[config.mk]
export PLATFORM = asap7
export DESIGN_NAME = dac_segmented_encoder_dwa_flat
export DESIGN_NICKNAME = d
export VERILOG_FILES = /design/src/rtl/dac_segmented_encoder_dwa_if.sv /design/src/rtl/dac_segmented_encoder_dwa.sv /design/src/flat_wrapper.sv
export SDC_FILE = /design/constraint.sdc
export NUM_CORES = 1
export LEC_CHECK = 0
export ABC_CLOCK_PERIOD_IN_PS = 240
export BUFFER_PORTS_ARGS = -buffer_cell BUFx3_ASAP7_75t_R
export CAP_MARGIN = 20
export CORE_MARGIN = 1.5
export CORE_UTILIZATION = 47
export CORNER = BC
export CTS_BUF_LIST = BUFx4_ASAP7_75t_R BUFx8_ASAP7_75t_R
export DETAILED_ROUTE_END_ITERATION = 8
export PLACE_DENSITY = 0.76
export SLEW_MARGIN = 20
export SYNTH_ARGS = -nofsm -noshare
export SYNTH_HDL_FRONTEND = slang
export SYNTH_SLANG_ARGS = --single-unit
[constraint.sdc]
# times in ps, capacitances in fF
create_clock -name clk_i -period 240 [get_ports clk_i]
set_input_delay 48 -clock clk_i [delete_from_list [all_inputs] [get_ports clk_i]]
set_output_delay 48 -clock clk_i [all_outputs]
set_load 1 [all_outputs]
[src/rtl/dac_segmented_encoder_dwa_if.sv]
// Purpose : bundles the sample input and the cell-drive outputs of the segmented DAC encoder.
// Latency : none; this is only wiring.
// Backpress: none; the encoder accepts one sample per clock and never stalls.
//
// Ports (master = baseband side, slave = encoder):
//   en_i, mode_i, valid_i, data_i          master -> slave
//   therm_o, binary_o, valid_o, en_o,
//   pointer_o                              slave -> master
interface dac_segmented_encoder_dwa_if #(
    parameter int INPUT_WIDTH = 10,
    parameter int THERM_BITS  = 4
);
    localparam int UNITS = 2**THERM_BITS - 1;

    logic                              en_i;
    logic [1:0]                        mode_i;
    logic                              valid_i;
    logic [INPUT_WIDTH-1:0]            data_i;
    logic [UNITS-1:0]                  therm_o;
    logic [INPUT_WIDTH-THERM_BITS-1:0] binary_o;
    logic                              valid_o;
    logic                              en_o;
    logic [THERM_BITS-1:0]             pointer_o;

    modport master (
        output en_i, mode_i, valid_i, data_i,
        input  therm_o, binary_o, valid_o, en_o, pointer_o
    );

    modport slave (
        input  en_i, mode_i, valid_i, data_i,
        output therm_o, binary_o, valid_o, en_o, pointer_o
    );
endinterface

[src/rtl/dac_segmented_encoder_dwa.sv]
// Purpose : segmented DAC encoder; MSBs -> rotated thermometer unit cells, LSBs -> binary cells.
// Latency : fixed 2 cycles from data_i/valid_i/en_i to all outputs.
// Backpress: none; one sample per clock, valid/enable travel alongside the data.
//
// Ports:
//   clk_i   clock
//   rst_ni  asynchronous active-low reset
//   bus     slave side of dac_segmented_encoder_dwa_if (mode 0/3 static, 1 random rotation, 2 DWA)
//
// THERM_BITS must be in 2..min(INPUT_WIDTH-1, 15); the random offset is taken from the
// low THERM_BITS of the 15-bit LFSR.
module dac_segmented_encoder_dwa #(
    parameter int          INPUT_WIDTH = 10,
    parameter int          THERM_BITS  = 4,
    parameter logic [14:0] LFSR_SEED   = 15'h0001
) (
    input  logic                         clk_i,
    input  logic                         rst_ni,
    dac_segmented_encoder_dwa_if.slave   bus
);
    localparam int UNITS = 2**THERM_BITS - 1;
    localparam int BIN_W = INPUT_WIDTH - THERM_BITS;

    typedef enum logic [1:0] {
        MODE_STATIC     = 2'd0,
        MODE_RANDOM     = 2'd1,
        MODE_DWA        = 2'd2,
        MODE_STATIC_ALT = 2'd3
    } mode_e;

    // Stage 1
    logic [THERM_BITS-1:0] r_n1;
    logic [BIN_W-1:0]      r_bin1;
    logic                  r_vld1;
    logic                  r_en1;
    mode_e                 r_mode1;

    // Stage 2 / outputs
    logic [UNITS-1:0]      r_therm;
    logic [BIN_W-1:0]      r_bin2;
    logic                  r_vld2;
    logic                  r_en2;
    logic [THERM_BITS-1:0] r_ptr;

    logic [14:0]           r_lfsr;

    logic [UNITS-1:0]      w_therm_raw;
    logic [THERM_BITS-1:0] w_off;
    logic [THERM_BITS-1:0] w_shamt;
    logic [2*UNITS-1:0]    w_dbl;
    logic [2*UNITS-1:0]    w_shifted;
    logic [UNITS-1:0]      w_therm_rot;
    logic [THERM_BITS:0]   w_ptr_sum;
    logic [THERM_BITS-1:0] w_ptr_next;
    logic                  w_live;

    assign w_live = r_vld1 & r_en1;

    // Thermometer code: the n lowest cells on.
    always_comb begin
        w_therm_raw = '0;
        for (int i = 0; i < UNITS; i++) begin
            w_therm_raw[i] = (THERM_BITS'(i) < r_n1);
        end
    end

    // Rotation offset; an LFSR value of UNITS would be a full turn, so it folds to 0.
    always_comb begin
        w_off = '0;
        case (r_mode1)
            MODE_RANDOM: w_off = (r_lfsr[THERM_BITS-1:0] == THERM_BITS'(UNITS)) ?
                                 '0 : r_lfsr[THERM_BITS-1:0];
            MODE_DWA:    w_off = r_ptr;
            default:     w_off = '0;
        endcase
    end

    // Rotate-left modulo UNITS: shift a doubled copy right by (UNITS - off) and keep
    // the low UNITS bits, so bit UNITS-1 wraps to bit 0 rather than to a 2**k boundary.
    assign w_dbl       = {w_therm_raw, w_therm_raw};
    assign w_shamt     = THERM_BITS'(UNITS) - w_off;
    assign w_shifted   = w_dbl >> w_shamt;
    assign w_therm_rot = w_shifted[UNITS-1:0];

    // p + n never exceeds 2*UNITS-1, so a single conditional subtract is a full modulo.
    // n = UNITS therefore leaves the pointer where it was.
    assign w_ptr_sum  = {1'b0, r_ptr} + {1'b0, r_n1};
    assign w_ptr_next = (w_ptr_sum >= (THERM_BITS+1)'(UNITS)) ?
                        THERM_BITS'(w_ptr_sum - (THERM_BITS+1)'(UNITS)) :
                        w_ptr_sum[THERM_BITS-1:0];

    // x^15 + x^14 + 1 Fibonacci LFSR; free-runs while enabled, from a non-zero seed.
    always_ff @(posedge clk_i or negedge rst_ni) begin
        if (!rst_ni) begin
            r_lfsr <= LFSR_SEED;
        end else if (bus.en_i) begin
            r_lfsr <= {r_lfsr[13:0], r_lfsr[14] ^ r_lfsr[13]};
        end
    end

    always_ff @(posedge clk_i or negedge rst_ni) begin
        if (!rst_ni) begin
            r_n1    <= '0;
            r_bin1  <= '0;
            r_vld1  <= 1'b0;
            r_en1   <= 1'b0;
            r_mode1 <= MODE_STATIC;
        end else begin
            r_n1    <= bus.data_i[INPUT_WIDTH-1 -: THERM_BITS];
            r_bin1  <= bus.data_i[BIN_W-1:0];
            r_vld1  <= bus.valid_i;
            r_en1   <= bus.en_i;
            r_mode1 <= mode_e'(bus.mode_i);
        end
    end

    always_ff @(posedge clk_i or negedge rst_ni) begin
        if (!rst_ni) begin
            r_therm <= '0;
            r_bin2  <= '0;
            r_vld2  <= 1'b0;
            r_en2   <= 1'b0;
            r_ptr   <= '0;
        end else begin
            r_therm <= w_live ? w_therm_rot : '0;
            r_bin2  <= w_live ? r_bin1 : '0;
            r_vld2  <= r_vld1;
            r_en2   <= r_en1;
            // Leaving DWA restarts the pointer; idle or disabled DWA samples keep it.
            if (r_mode1 != MODE_DWA) begin
                r_ptr <= '0;
            end else if (w_live) begin
                r_ptr <= w_ptr_next;
            end
        end
    end

    assign bus.therm_o   = r_therm;
    assign bus.binary_o  = r_bin2;
    assign bus.valid_o   = r_vld2;
    assign bus.en_o      = r_en2;
    assign bus.pointer_o = r_ptr;

endmodule

[src/flat_wrapper.sv]
// flat-port wrapper written by rule: the top's interface ports become plain ports
module dac_segmented_encoder_dwa_flat 
#(
    parameter int          INPUT_WIDTH = 10,
    parameter int          THERM_BITS  = 4,
    parameter logic [14:0] LFSR_SEED   = 15'h0001
)
  (clk_i, rst_ni, bus_en_i, bus_mode_i, bus_valid_i, bus_data_i, bus_therm_o, bus_binary_o, bus_valid_o, bus_en_o, bus_pointer_o);
  dac_segmented_encoder_dwa_if #(.INPUT_WIDTH(INPUT_WIDTH), .THERM_BITS(THERM_BITS)) bus_i ();
  input  logic clk_i;
  input  logic rst_ni;
  input wire logic [$bits(bus_i.en_i)-1:0] bus_en_i;
  input wire logic [$bits(bus_i.mode_i)-1:0] bus_mode_i;
  input wire logic [$bits(bus_i.valid_i)-1:0] bus_valid_i;
  input wire logic [$bits(bus_i.data_i)-1:0] bus_data_i;
  output wire logic [$bits(bus_i.therm_o)-1:0] bus_therm_o;
  output wire logic [$bits(bus_i.binary_o)-1:0] bus_binary_o;
  output wire logic [$bits(bus_i.valid_o)-1:0] bus_valid_o;
  output wire logic [$bits(bus_i.en_o)-1:0] bus_en_o;
  output wire logic [$bits(bus_i.pointer_o)-1:0] bus_pointer_o;
  assign bus_i.en_i = bus_en_i;
  assign bus_i.mode_i = bus_mode_i;
  assign bus_i.valid_i = bus_valid_i;
  assign bus_i.data_i = bus_data_i;
  assign bus_therm_o = bus_i.therm_o;
  assign bus_binary_o = bus_i.binary_o;
  assign bus_valid_o = bus_i.valid_o;
  assign bus_en_o = bus_i.en_o;
  assign bus_pointer_o = bus_i.pointer_o;
  dac_segmented_encoder_dwa #(.INPUT_WIDTH(INPUT_WIDTH), .THERM_BITS(THERM_BITS), .LFSR_SEED(LFSR_SEED)) u_core (.clk_i(clk_i), .rst_ni(rst_ni), .bus(bus_i));
endmodule
==> key figures <==
Setup path
  • CP delay by family, top: compound AO/OA/AOI/OAI gates
  • Crit Path Class: flop to flop
  • Crit path capture type: flop
  • Crit-path slowest cell: DFFASRHQNx1
  • R2R Setup Slk: between 10 and 15 ps
  • CP required: 273 ps
  • Worst Path Arrival: about 260 ps
  • Worst Path Buf+Inv: 2
  • CP Depth: 7
  • CP peak stage delay: approximately 45 ps
  • Register-to-Register Path Depth: 7
  • Cells along the critical path: BUFx6f, BUFx3, OR3x1, OA211x2, AO32x1, OR2x2, OAI22x1
  • Startpoint types: flop
  • Worst-path fanout max: 9

Route
  • Post-Route WL: between 900 and 1000 um
  • DR pass1 iterations: 4
  • Vias: 3817
  • Average via count per standard cell: roughly 6.7
  • DRT antenna net count: 0
  • Routed wire per std cell: about 1.7 um
  • # DRC: 0
  • Initial drt markers: between 150 and 200

GRT
  • Grt total ovfl: 0
  • First-pass GRT wire length: 1642 um
  • Grt M3 use: 0.1303
  • GRT Util Overall: 0.06336
  • GRT busiest layer: M2
  • Vias in the first global route: around 3500
  • M2 Usage GRT: 0.1436
  • M4 Use GR: 0.02268
  • Largest net degree at the start of global routing: 44

STA
  • # setup viols final: 0
  • Period minus WS final: ~230 ps
  • Setup WS post-layout: between 10 and 15 ps
  • Period utilisation layout: 0.9535
  • Worst-margin pin slew: roughly 110 ps
  • Fin Clk Skew: between 3 and 4 ps
  • RSZ-0062 raised after global routing: no
  • Slew Viols, Final: 0
  • Setup_tns: 0 ps
  • Final Hold Fails: 0
  • Max_slew headroom: 0.6670
  • Max Clk Rate: ~4400 MHz

Cells and area
  • Final Instance Area: around 64 um^2
  • Post-Layout Cell Count: ~570
  • N_diodes: 0
  • Fraction of layout instances using a drive strength above 1: 0.3623
  • Net count, final: approximately 500
  • Area grow syn2layout: 19.00%

Flow run
  • Max-capacitance violation count: 0

Synthesis
  • Mean Syn Cell Area: 0.1412 um^2
  • Synth Cell Area: 54.09 um^2
  • Yosys reg bits: 56
  • Synth Flop Type: DFFASRHQNx1
  • Post-synthesis cell count: roughly 380
  • Yosys synthesis warning count: 1
  • Sequential share of the synthesized area: 0.3925
  • Synth async-reset ratio: 1.000
  • Library cells used by synthesis: 44

Placement
  • Placed Cells: roughly 550
  • IO buf count: 42
  • Post-detailed-placement cell area: 62.01 um^2
  • Worst slack, placed: between 6 and 7 ps
  • Hpwl dp: approximately 750 um
  • RD Place Congestion: approximately 0.59

Clock network
  • CTS Sinks: 56
  • Quantity of gates resized following cts: 0
  • Max clock buf depth: 2
  • CTS clock-pin slew for the worst setup and hold paths: 25 ps
  • Num CTS Buffers: 5
  • Worst-Skew Late Latency: about 46 ps
  • H-tree depth: 2
  • CTS Root Cell: BUFx4
  • CTS tree: built

Floorplan
  • I/O pin cnt: between 40 and 50
  • Placeable Area: 112.6 um^2
  • Starting density of the core: 0.4804
  • Die width: between 10 and 15 um
  • Die Y: around 14 um
  • Row count: 39
  • Die area: between 150 and 200 um^2

Pwr
  • Post-layout power: between 0.8 and 0.9 mW
  • Pleak: around 33 nW
  • PD cells: between 10000 and 15000 mW/mm^2
  • Peak supply drop: around 5200 uV

Outcome
  • Status: finished, final reports clean

Hold path
  • HP Class: input pin to asynchronous set/reset pin
==> power by group <==
group          internal [mW]  leakage, nW  total [mW]  switching (mW)
clock                 0.0591        0.572       0.181           0.122
sequential             0.309         6.41       0.329          0.0198
combinational          0.165         26.1       0.338           0.174
==> repair_timing <==
| action | in CTS | in global routing |
|---|---|---|
| hold buffers | 13 | 0 |
| endpoints found under the hold margin | 13 | 0 |
| endpoints found under the setup margin | 0 | 6 |
| setup buffers | 0 | 3 |
==> final timing paths <==
check	from	end
worst max-delay path	u_core.r_lfsr[3]	u_core.bus.therm_o[13]
min in group clk_i	bus_mode_i[1]	u_core.r_mode1[1]
max in group asynchronous	rst_ni	u_core.r_lfsr[4]
worst min-delay path	rst_ni	u_core.r_lfsr[11]
worst max register to register	u_core.r_lfsr[3]	u_core.bus.therm_o[13]
worst min register to register	u_core.r_bin1[4]	u_core.bus.binary_o[4]
==> cell families after synthesis <==
logic type	synth area share
and+or+nand+nor	0.2030
adders and majority gates	0.01105
DFF	0.3925
AOI/OAI and AO/OA	0.2801
other	0.0008086
xor gates and xnor gates	0.01779
buffers and inverters	0.09488
==> registers in the layout, summed over array words and instances (netlist names) <==
name                  count
u_core.bus.pointer_o      4
u_core.bus.therm_o       15
u_core.r_mode1            2
u_core.r_bin1             6
u_core.r_en1              1
u_core.bus.binary_o       6
u_core.r_lfsr            15
u_core.r_n1               4
u_core.r_vld1             1
u_core.bus.en_o           1
u_core.bus.valid_o        1
==> synthesized netlist by cell type (6+ instances only) <==
master       instances  share of area
AO32x1              11          0.024
OR4x1                6          0.011
AND3x1              12          0.019
OA21x2              27          0.051
INVx1               52          0.042
OR3x1               16          0.026
DFFASRHQNx1         56           0.39
NOR2x1              13          0.021
OA211x2              9          0.019
AO21x1              20          0.032
OR2x2               12          0.019
NAND2x1             23          0.037
OAI22x1             11          0.030
BUFx2               22          0.030
AND2x2              14          0.023
AO221x1              8          0.022
OA31x2               7          0.028
==> layout make-up <==
cell class              instances  area (um^2)
fillers                       609        48.22
multi-input cells             241        27.69
flip-flops and latches         56        21.23
repair buffers                 81        7.480
tie cells                      56        2.449
inverters                      52        2.274
well taps                      78        2.274
clock buffers                   5       0.5103
clock inverters                 3       0.4666
==> routing by layer <==
layer	up-vias	routed length [um]
M1	1498	-
M2	2048	351
M3	250	496
M4	21	118
M5	0	20
M6	0	0
M7	-	0
==> placed cells by master (no fill, tap or decap), drive strengths merged, types with 2 or more instances in the layout <==
cell type  netlist  final
AND2            15     15
AND3            12     12
AND4             5      5
AND5             2      2
AO21            21     21
AO22             2      2
AO221            8      8
AO31             4      4
AO32            11     11
AOI21            3      3
AOI211           3      3
AOI22            2      2
AOI221           3      3
BUF             33     86
DFFASRHQN       56     56
INV             52     54
MAJ              3      3
NAND2           24     24
NAND3            2      2
NOR2            13     13
NOR3             4      4
OA21            27     27
OA211            9      9
OA22             2      2
OA31             7      7
OAI21            4      4
OAI22           11     11
OR2             12     12
OR3             16     16
OR4              6      6
OR5              2      2
TIEHI            1     56
XNOR2            3      3
XOR2             3      3
==> stage by stage <==
stage	hold slack, ps	utilization
finish	6.324	0.5717
global route	6.998	0.5717
CTS	8.812	0.5679
detailed placement	36.20	0.5508
global placement	36.09	0.5508
floorplan	22.21	-
No activity file was read; power rests on OpenSTA's default activity.
